==> config.mk <==
export PLATFORM = asap7
export DESIGN_NAME = arb8_rr_grant_ctrl
export DESIGN_NICKNAME = d
export VERILOG_FILES = /design/src/rtl/arb8_rr_grant_ctrl.sv
export SDC_FILE = /design/constraint.sdc
export NUM_CORES = 1
export LEC_CHECK = 0
export BUFFER_PORTS_ARGS = -buffer_cell BUFx2_ASAP7_75t_R
export CAP_MARGIN = 5
export CORE_MARGIN = 1
export CORE_UTILIZATION = 24
export CORNER = WC
export DETAILED_ROUTE_END_ITERATION = 10
export PLACE_DENSITY = 0.38
export SLEW_MARGIN = 20
export SYNTH_ARGS = -nofsm -noshare
export SYNTH_HDL_FRONTEND = slang
export SYNTH_SLANG_ARGS = --single-unit
==> constraint.sdc <==
# times in ps, capacitances in fF
create_clock -name clk -period 680 [get_ports clk]
set_input_delay 68 -clock clk [delete_from_list [all_inputs] [get_ports clk]]
set_output_delay 68 -clock clk [all_outputs]
set_load 2 [all_outputs]
==> src/rtl/arb8_rr_grant_ctrl.sv <==
// -----------------------------------------------------------------------------
// arb8_rr_grant_ctrl
//
// Shares one resource among 8 requesters. Arbitration is either fixed priority
// (bit 7 highest) or round-robin (previous owner lowest). The grant, its index
// and a valid flag are registered. A grant is preempted after MAX_HOLD cycles,
// and a one-cycle timeout pulse is raised when that happens. Every grant is
// followed by at least one idle cycle with gnt=0.
//
// Ports:
//   clk        in   system clock, rising edge
//   rst        in   synchronous reset, active-high
//   en         in   arbitration enable (only consulted while idle)
//   rr_mode    in   1 = round-robin, 0 = fixed priority (sampled while idle)
//   req[7:0]   in   level-sensitive request lines
//   gnt[7:0]   out  one-hot grant, zero when idle
//   gnt_idx    out  index of the granted bit, holds last value when idle
//   gnt_valid  out  high whenever gnt is nonzero
//   timeout    out  one-cycle pulse when a grant is preempted by MAX_HOLD
// -----------------------------------------------------------------------------
module arb8_rr_grant_ctrl #(
    parameter int unsigned MAX_HOLD = 16,
    parameter int unsigned HOLD_W   = 8
) (
    input  logic       clk,
    input  logic       rst,
    input  logic       en,
    input  logic       rr_mode,
    input  logic [7:0] req,
    output logic [7:0] gnt,
    output logic [2:0] gnt_idx,
    output logic       gnt_valid,
    output logic       timeout
);

    localparam logic [0:0] IDLE  = 1'b0;
    localparam logic [0:0] GRANT = 1'b1;

    localparam logic [HOLD_W-1:0] MAX_HOLD_C = HOLD_W'(MAX_HOLD);
    localparam logic [HOLD_W-1:0] HOLD_ONE   = HOLD_W'(1);
    localparam logic [HOLD_W-1:0] HOLD_ZERO  = HOLD_W'(0);

    logic [0:0]        state_q,     state_d;
    logic [7:0]        gnt_q,       gnt_d;
    logic [2:0]        gnt_idx_q,   gnt_idx_d;
    logic              gnt_valid_q, gnt_valid_d;
    logic              timeout_q,   timeout_d;
    logic [HOLD_W-1:0] hold_cnt_q,  hold_cnt_d;
    logic [2:0]        last_idx_q,  last_idx_d;

    logic [2:0]        start_idx_s;
    logic [2:0]        cand_idx_s;
    logic [2:0]        win_idx_s;
    logic              win_found_s;

    // Winner search: descending from the start index with 3-bit wraparound.
    // In round-robin mode the search starts just below the previous owner, so
    // that owner is visited last; after reset last_idx=0 gives start 7, which
    // is the same as fixed order.
    always_comb begin
        start_idx_s = 3'd7;
        cand_idx_s  = 3'd0;
        win_idx_s   = 3'd0;
        win_found_s = 1'b0;
        if (rr_mode) begin
            start_idx_s = last_idx_q - 3'd1;
        end else begin
            start_idx_s = 3'd7;
        end
        for (int k = 0; k < 8; k++) begin
            cand_idx_s = start_idx_s - 3'(k);
            if (!win_found_s && req[cand_idx_s]) begin
                win_found_s = 1'b1;
                win_idx_s   = cand_idx_s;
            end else begin
                win_found_s = win_found_s;
            end
        end
    end

    // Next-state logic for the IDLE/GRANT FSM, hold counter and outputs.
    always_comb begin
        state_d     = state_q;
        gnt_d       = gnt_q;
        gnt_idx_d   = gnt_idx_q;
        gnt_valid_d = gnt_valid_q;
        timeout_d   = 1'b0;
        hold_cnt_d  = hold_cnt_q;
        last_idx_d  = last_idx_q;
        case (state_q)
            IDLE: begin
                if (en && win_found_s) begin
                    state_d     = GRANT;
                    gnt_d       = 8'd1 << win_idx_s;
                    gnt_idx_d   = win_idx_s;
                    gnt_valid_d = 1'b1;
                    hold_cnt_d  = HOLD_ONE;
                    last_idx_d  = win_idx_s;
                end else begin
                    gnt_d       = 8'd0;
                    gnt_valid_d = 1'b0;
                end
            end
            GRANT: begin
                // Release has priority over timeout: an owner that lets go on
                // the last allowed cycle does not get a timeout pulse.
                if (!req[gnt_idx_q]) begin
                    state_d     = IDLE;
                    gnt_d       = 8'd0;
                    gnt_valid_d = 1'b0;
                    hold_cnt_d  = HOLD_ZERO;
                end else if (hold_cnt_q == MAX_HOLD_C) begin
                    state_d     = IDLE;
                    gnt_d       = 8'd0;
                    gnt_valid_d = 1'b0;
                    timeout_d   = 1'b1;
                    hold_cnt_d  = HOLD_ZERO;
                end else begin
                    hold_cnt_d  = hold_cnt_q + HOLD_ONE;
                end
            end
            default: begin
                state_d     = IDLE;
                gnt_d       = 8'd0;
                gnt_valid_d = 1'b0;
                hold_cnt_d  = HOLD_ZERO;
            end
        endcase
    end

    // State and output registers with synchronous reset.
    always_ff @(posedge clk) begin
        if (rst) begin
            state_q     <= IDLE;
            gnt_q       <= 8'd0;
            gnt_idx_q   <= 3'd0;
            gnt_valid_q <= 1'b0;
            timeout_q   <= 1'b0;
            hold_cnt_q  <= HOLD_ZERO;
            last_idx_q  <= 3'd0;
        end else begin
            state_q     <= state_d;
            gnt_q       <= gnt_d;
            gnt_idx_q   <= gnt_idx_d;
            gnt_valid_q <= gnt_valid_d;
            timeout_q   <= timeout_d;
            hold_cnt_q  <= hold_cnt_d;
            last_idx_q  <= last_idx_d;
        end
    end

    assign gnt       = gnt_q;
    assign gnt_idx   = gnt_idx_q;
    assign gnt_valid = gnt_valid_q;
    assign timeout   = timeout_q;

endmodule

==> results.cfg, run 1 <==
[power]
p_per_area_nw_per_um2 = 3600
p_leak_nw = 401
pwr-share-seq_pct = 27.8
intPower_mw = 0.0751
p_sw_mw = 0.0505
p_sw_share_pct = 40.1
ir_worst_vdd_mv = 1.74
p_comb_share_pct = 59.3
p_clk_share_pct = 12.9

[synth]
yosys_warnings = 1
yosys-top-cells-area = DFFHQNx1 (21%), OA21x2 (7.3%), NAND2x1 (6.5%), OR3x1 (5.7%), OA211x2 (5.3%)
post_synth.cell_area_avg_um2 = 0.115
synth.distinct_cells = 36
yosysSeqAreaShare_pct = 20.8
synth_area_leader_cell = DFFHQNx1
netlist.area_leader.share_pct = 20.8
netlist_area_um2 = 30.8
synthArstFlopShare_pct = 0
synth_nets = 281
synth_cells = 269
synth_common_cells = INVx1 (26), NAND2x1 (23), DFFHQNx1 (22), OA21x2 (22), OR3x1 (20)
synth-main-ff-cell = DFFHQNx1
synth_most_common_cell = INVx1
ys_ff_latch = 22

[clocking]
root_buffer = BUFx4
clock_sinks = 22
cts_tree = built
clock_latency_ps = 78
clk_pin_slew_ps = 40
numCtsBuffers = 3
clk_path_buf_depth = 2
htreeDepth = 1

[placement]
place_congestion = 0.558
placed_area_um2 = 34.5
dp_hpwl_um = 599
port_buffers = 24

[routing]
via_count = 2519
wl_m3_um = 338
maxUsedRoutingLayer = M5
wl_um = 723
m4_wirelength_um = 37
vias_per_cell = 6.66
wl_per_cell_um = 1.91
drc = 0
first_iter_violations = 64
dr.pass1.iters = 6
wl_m2_um = 324
antenna_left = 0

[worst_setup_path]
endpoint_kind = flop
worstPathArrival_ps = 710
crit_slowest_cell = DFFHQNx2
crit_chain = BUFx2 -> XOR2x2 -> AND2x4 -> OR3x2 -> AOI22x1 -> AND4x1 -> BUFx6f -> NAND2x2 -> OA211x2 -> OA211x2 -> OR3x1 -> AOI21x1
crit_fanout = 8
worst_path_most_repeated_cell = OA211x2
critPathKind = flop to flop
cp_num_buf_inv = 2
cp.required_ps = 737
start_kind = flop
cp_top_family = simple AND/OR/NAND/NOR gates
max_stage_delay_ps = 113

[final_layout]
final_nets = 309
fillers = 613
fin_area_um2 = 35.0
area_growth_syn_to_layout_pct = 13.5
drive_gt1_share_pct = 43.2
fin_util_pct = 28.0
diodes = 0

[timing]
finalSetupTns_ps = 0
setup_viol = 0
rsz0062_at_grt = false
clock_skew_ps = 6.84
fin_crit_ps = 654
max_freq_mhz = 1530
max_slew_margin_pct = 62.7
worst_pin_slew_ps = 119
finalCritPeriodShare_pct = 96.1
finalMaxSlewViolations = 0
hold_viol = 0

[die]
core_area_um2 = 125
row_count = 41
die_y_um = 13.3
die_w_um = 13.3
floorplan.initialDensity_pct = 24.7
ios = 25
die-area_um2 = 178

[outcome]
status = finished clean

[grt]
grt_pass1_vias = 2283
gr-total-overflow = 0
grt_pass1_wl_um = 1140
grt_max_degree = 14
track_usage_pct = 4.87

[run]
max_cap_violations = 0

[min_path]
hold_path_class = input port to flop
==> logic make-up after synthesis <==
logic type	Yosys count	synth area share [%]
buffers and inverters	53	12.2
DFF	22	20.8
AOI/OAI and AO/OA	91	34.8
xor gates and xnor gates	4	2.13
and+or+nand+nor	99	30.1
==> final timing paths <==
kind / start / endpoint / slack [ps] / cells after the start
max reg2reg: last_idx_q[0]$_SDFFE_PP0P_ / gnt[3]$_SDFFE_PP0P_ / 26 / 12
max: last_idx_q[0]$_SDFFE_PP0P_ / gnt[3]$_SDFFE_PP0P_ / 26 / 12
min reg2reg: gnt[5]$_SDFFE_PP0P_ / gnt[5]$_SDFFE_PP0P_ / 95 / 2
min: rst / gnt[3]$_SDFFE_PP0P_ / 14 / 2
==> power groups by stage <==
stage                     clock [mW]  combinational (mW)  sequential, mW
after CTS                     0.0168              0.0744          0.0350
after global placement             0              0.0748          0.0363
final                         0.0163              0.0748          0.0350
after detailed placement           0              0.0743          0.0363
after floorplan                    0              0.0654          0.0359
after global routing          0.0178              0.0786          0.0351
==> routing by layer <==
metal / up-vias / global-route usage [%]
M4: 18 / 1.14
M3: 80 / 9.52
M2: 1393 / 11.6
M6: 0 / 0
M1: 1028 / -
M5: 0 / 1.46
M7: - / 0
==> through the flow <==
| step | setup slack, ps | std cells | total power [mW] | hold slack [ps] |
|---|---|---|---|---|
| 6_report | 26.3 | 378 | 0.126 | 14.1 |
| 5_1_grt | 3.38 | 378 | 0.131 | 12.4 |
| 4_1_cts | 17.8 | 377 | 0.126 | 12.8 |
| 3_5_place_dp | 20.5 | 373 | 0.111 | 96.1 |
| 3_3_place_gp | 21.8 | 373 | 0.111 | 97.1 |
| 2_1_floorplan | 27.4 | 269 | 0.101 | 94.0 |
==> cells in the final DEF (no fill, tap or decap), types with 9 or more instances in the layout <==
cell type,netlist,layout
BUFx2,12,41
INVx1,26,26
NAND2x1,23,22
OA21x2,22,22
DFFHQNx1,22,21
OR3x1,20,20
OA211x2,14,14
AND3x1,14,13
AO21x1,11,11
AND2x2,11,11
NOR2x1,10,10
OAI21x1,9,9
==> registers in the layout, summed over array words and instances (netlist names) <==
register and cells:
gnt 8, gnt_valid 1, hold_cnt_q 8, state_q 1, timeout 1, last_idx_q 3
==> area by class of cell <==
cell class | count | area (um2) | share of cell area (%)
multi-input cells | 194 | 20.7 | 59.3
flip-flops and latches | 22 | 6.43 | 18.4
repair buffers | 47 | 3.69 | 10.5
well taps | 82 | 2.39 | 6.83
inverters | 29 | 1.37 | 3.92
clock buffers | 3 | 0.306 | 0.875
clock inverters | 1 | 0.0729 | 0.208
==> timing repair <==
action                                  4_1_cts  5_1_grt
setup buffers                                 0        1
resized for setup                             0        3
endpoints found under the setup margin        0        2
hold buffers                                  0        0
==> worst reg2reg max path: cells and delay by family, from the launching register on <==
kind | cells | stage delay (ps)
AO/OA/AOI/OAI | 4 | 176
flip-flops | 1 | 113
XOR/XNOR | 1 | 44
AND/OR/NAND/NOR | 5 | 222
buffers and inverters | 2 | 79
No activity file was read; power rests on OpenSTA's default activity.
==> run 2, diff against run 1 <==
--- a/config.mk
+++ b/config.mk
@@ -11,7 +11,6 @@
 export CORE_UTILIZATION = 24
 export CORNER = WC
 export DETAILED_ROUTE_END_ITERATION = 10
-export PLACE_DENSITY = 0.38
 export SLEW_MARGIN = 20
 export SYNTH_ARGS = -nofsm -noshare
 export SYNTH_HDL_FRONTEND = slang
==> constraint.sdc (replaced) <==
# times in ps, capacitances in fF
create_clock -name clk -period 680 [get_ports clk]
set_input_delay 34 -clock clk [delete_from_list [all_inputs] [get_ports clk]]
set_output_delay 34 -clock clk [all_outputs]
set_load 2 [all_outputs]
==> results.cfg, run 2 (synthesized netlist as in run 1, its figures left out) <==
[final_layout]
area_growth_syn_to_layout_pct = 12.2
fin_util_pct = 27.7
diodes = 0
drive_gt1_share_pct = 42.0
final_common_cell = BUFx2
final_cells = 375
final_cell_mix = BUFx2 (42), INVx1 (26), NAND2x1 (23)
final_nets = 306

[die]
ios = 25
row_count = 41
die-area_um2 = 178
core_area_um2 = 125
die_y_um = 13.3
die_w_um = 13.3
floorplan.initialDensity_pct = 24.7

[worst_setup_path]
rrSetupSlack_ps = 28
cp.required_ps = 737
worstPathArrival_ps = 709
crit_fanout = 22
cp_num_buf_inv = 2
crit_cells = 12
critPathKind = flop to flop
endpoint_kind = flop
worst_path_most_repeated_cell = AOI21x1
max_stage_delay_ps = 88
cp-endpoint = hold_cnt_q[2]$_SDFFE_PP0P_
cp_top_family = simple AND/OR/NAND/NOR gates
worstSetupStartpoint = last_idx_q[0]$_SDFFE_PP0P_
crit_slowest_cell = DFFHQNx1
start_kind = flop
crit_chain = BUFx6f -> XOR2x2 -> AND2x4 -> OR3x2 -> AOI22x1 -> AND4x2 -> BUFx2 -> AO31x2 -> NAND2x1 -> AOI21x1 -> OAI21x1 -> AOI21x1
reg2reg_depth = 12
rr_endpoint = hold_cnt_q[2]$_SDFFE_PP0P_
rr_startpoint = last_idx_q[0]$_SDFFE_PP0P_

[routing]
via_count = 2572
antenna_left = 0
dr.pass1.iters = 4
first_iter_violations = 53
wl_per_cell_um = 1.80
vias_per_cell = 6.86
drc = 0
wl_um = 674

[timing]
max_freq_mhz = 1530
max_slew_margin_pct = 63.7
clock_skew_ps = 6.11
rsz0062_at_grt = false
finalSetupTns_ps = 0
worst_pin_slew_ps = 116
setup_viol = 0
hold_viol = 0
fin_crit_ps = 652
finalCritPeriodShare_pct = 95.8
finalMaxSlewViolations = 0

[outcome]
status = finished clean

[placement]
port_buffers = 24
place_inst = 370
dp_hpwl_um = 550
place_congestion = 0.580

[clocking]
htreeDepth = 1
clock_latency_ps = 77
root_buffer = BUFx4
clk_pin_slew_ps = 36
cts_setup_buffers = 0
clock_sinks = 22
cts_tree = built
clk_path_buf_depth = 2
numCtsBuffers = 3

[grt]
grt_pass1_wl_um = 1070
grt_max_degree = 23
track_usage_pct = 4.46
grt_pass1_vias = 2228
gr-total-overflow = 0

[run]
max_cap_violations = 0

[min_path]
hold_path_class = input port to flop

[power]
p_per_area_nw_per_um2 = 3590
p_leak_nw = 392
ir_worst_vdd_mv = 1.88
## run 2: cell types whose count changed in the layout (fill, tap and decap cells not counted)
cell      delta
DFFHQNx1     +1
AND4x1       -1
BUFx2        +1
DFFHQNx2     -1
BUFx6f       -1
AND4x2       +1
NAND2x2      -1
NAND2x1      +1
AND3x1       +1
BUFx3        -3
AND3x2       -1
## run 2: layout make-up
cell class,instances,area [um2]
inverters,29,1.37
fillers,583,90.4
clock inverters,1,0.0729
well taps,82,2.39
clock buffers,3,0.306
multi-input cells,194,20.7
flip-flops and latches,22,6.42
repair buffers,44,3.35
## run 2: worst register-to-register path: stages (launching register included)
cell and delay [ps]:
DFFHQNx1 88, BUFx6f 47, XOR2x2 58, AND2x4 41, OR3x2 70, AOI22x1 33, AND4x2 77, BUFx2 46
AO31x2 43, NAND2x1 25, AOI21x1 51, OAI21x1 33, AOI21x1 23
## run 2: worst min-delay path by stage
stage | start | endpoint | cells past startpoint
after detailed placement | rst | gnt[3]$_SDFFE_PP0P_ | 2
final | rst | gnt[3]$_SDFFE_PP0P_ | 3
after global placement | rst | gnt[3]$_SDFFE_PP0P_ | 2
after floorplan | rst | gnt[3]$_SDFFE_PP0P_ | 2
after CTS | rst | gnt[3]$_SDFFE_PP0P_ | 3
after global routing | rst | gnt[3]$_SDFFE_PP0P_ | 3
## run 2: power by group
| part | internal (mW) | total [mW] | switching (mW) |
|---|---|---|---|
| registers | 0.0334 | 0.0351 | 0.00160 |
| clock network | 0.00675 | 0.0163 | 0.00955 |
| logic | 0.0335 | 0.0727 | 0.0389 |
| total | 0.0736 | 0.124 | 0.0501 |
## run 2: metrics by stage
step | hold WS, ps | cell area (um2) | setup WS (ps) | total power [mW]
CTS | 3.36 | 34.6 | 13.8 | 0.124
finish | 4.26 | 34.6 | 28.3 | 0.124
global route | 5.20 | 34.6 | 6.77 | 0.128
floorplan | 62.9 | 30.8 | 27.4 | 0.101
global placement | 67.7 | 34.1 | 24.1 | 0.108
detailed placement | 68.0 | 34.1 | 17.7 | 0.108
## run 2: routing by layer
layer  up-vias  GRT usage [%]  routed length (um)  part of all wire [%]
M1        1022              -                   -                     -
M2        1352           11.1                 282                    42
M3         177           8.57                 316                    47
M4          21           1.14                  60                   8.9
M5           0          0.881                  14                   2.1
M6           0              0                   0                     0
M7           -              0                   0                     0
## run 2: what timing repair did
item                                    in CTS  in global routing
hold buffers                                 1                  0
endpoints found under the setup margin       0                  6
gates resized for setup                      0                  1
hold endpoints to repair                     1                  0
==> run 3, diff against run 2 <==
==> constraint.sdc (replaced) <==
# times in ps, capacitances in fF
create_clock -name clk -period 780 [get_ports clk]
set_input_delay 39 -clock clk [delete_from_list [all_inputs] [get_ports clk]]
set_output_delay 39 -clock clk [all_outputs]
set_load 2 [all_outputs]
==> results.cfg, run 3 (synthesized netlist as in run 1, its figures left out) <==
[outcome]
status = finished clean

[die]
die_w_um = 13.3
die-area_um2 = 178
floorplan.initialDensity_pct = 24.7
die_y_um = 13.3
row_count = 41
ios = 25
core_area_um2 = 125

[timing]
clock_skew_ps = 5.02
max_freq_mhz = 1380
rsz0062_at_grt = false
finalMaxSlewViolations = 0
fin_crit_ps = 725
worst_pin_slew_ps = 126
setup_viol = 0
max_slew_margin_pct = 60.6
finalCritPeriodShare_pct = 93.0
hold_viol = 0
setup_ws_ps = 54.6
finalSetupTns_ps = 0
holdWs_ps = 6.33

[worst_setup_path]
crit_fanout = 25
crit_chain = BUFx5 -> INVx3 -> AND3x1 -> OA33x2 -> NAND2x1 -> AND4x1 -> NAND2x1 -> OR3x1 -> OA211x2 -> OR3x1 -> AOI21x1
crit_slowest_cell = AND4x1
start_kind = flop
rrSetupSlack_ps = 55
max_stage_delay_ps = 103
cp.required_ps = 837
critPathKind = flop to flop
worstPathArrival_ps = 782
endpoint_kind = flop
cp_num_buf_inv = 2
cp_top_family = simple AND/OR/NAND/NOR gates

[routing]
wl_per_cell_um = 1.89
vias_per_cell = 7.10
wl_um = 683
drc = 0
dr.pass1.iters = 3
first_iter_violations = 90
via_count = 2569
antenna_left = 0

[final_layout]
final_common_cell = BUFx2
diodes = 0
final_cell_mix = BUFx2 (30), INVx1 (26), NAND2x1 (23)
final_nets = 293
drive_gt1_share_pct = 38.9
area_growth_syn_to_layout_pct = 8.70

[grt]
track_usage_pct = 4.54
gr-total-overflow = 0
grt_pass1_wl_um = 1080
grt_max_degree = 26
grt_pass1_vias = 2253

[clocking]
clk_pin_slew_ps = 39
cts_tree = built
cts_setup_buffers = 0
numCtsBuffers = 3
clock_latency_ps = 77
htreeDepth = 1
clk_path_buf_depth = 2
clock_sinks = 22
root_buffer = BUFx4

[placement]
pre_cts_ws_ps = 65.1
dp_hpwl_um = 550
place_congestion = 0.601
port_buffers = 24

[power]
ir_worst_vdd_mv = 1.62
p_per_area_nw_per_um2 = 3150
p_leak_nw = 370

[run]
max_cap_violations = 0

[min_path]
hold_path_class = input port to flop
-- run 3: changes by cell type in the layout (fill, tap and decap cells not counted) --
cell	previous run	this run
AND4x1	5	6
BUFx6f	2	0
BUFx2	42	30
AND4x2	1	0
BUFx5	0	1
-- run 3: worst paths after layout --
check,end,cells past startpoint,startpoint
min reg2reg,gnt[2]$_SDFFE_PP0P_,2,gnt[2]$_SDFFE_PP0P_
max reg2reg,gnt[3]$_SDFFE_PP0P_,11,last_idx_q[0]$_SDFFE_PP0P_
min,gnt[3]$_SDFFE_PP0P_,3,rst
max,gnt[3]$_SDFFE_PP0P_,11,last_idx_q[0]$_SDFFE_PP0P_
-- run 3: layer usage --
| layer | GRT usage, % | wire [um] |
|---|---|---|
| M7 | 0 | 0 |
| M6 | 0 | 0 |
| M5 | 0.673 | 10 |
| M4 | 1.21 | 62 |
| M3 | 8.67 | 320 |
| M2 | 11.5 | 289 |
-- run 3: worst min-delay path: cells and delay by family --
family	cells	cell delay [ps]
buffers and inverters	2	53
AOI/OAI and AO/OA	1	16
-- run 3: report_power, final --
group | total, mW | internal [mW] | switching (mW) | leakage, nW
clock | 0.0143 | 0.00588 | 0.00838 | 6.01
combinational | 0.0602 | 0.0270 | 0.0328 | 307
sequential | 0.0311 | 0.0291 | 0.00189 | 57.3
total | 0.106 | 0.0621 | 0.0431 | 370
-- run 3: what timing repair did --
action	in CTS	in global routing
hold endpoints to repair	1	0
resized for setup	0	0
hold buffers	1	0
-- run 3: through the flow --
step / power [mW] / cell area (um2) / std cells / util [%]
3_5_place_dp: 0.0918 / 33.1 / 357 / 26.5
2_1_floorplan: 0.0884 / 30.8 / 269 / -
3_3_place_gp: 0.0916 / 33.1 / 357 / 26.5
6_report: 0.106 / 33.5 / 362 / 26.8
5_1_grt: 0.110 / 33.5 / 362 / 26.8
4_1_cts: 0.106 / 33.5 / 362 / 26.8
-- run 3: cell type report --
class | count | area (um2)
Clock inverter | 1 | 0.0729
Clock buffer | 3 | 0.306
Inverter | 29 | 1.37
Fill cell | 583 | 91.4
Sequential cell | 22 | 6.42
Tap cell | 82 | 2.39
Multi-Input combinational cell | 194 | 20.7
Timing Repair Buffer | 31 | 2.30
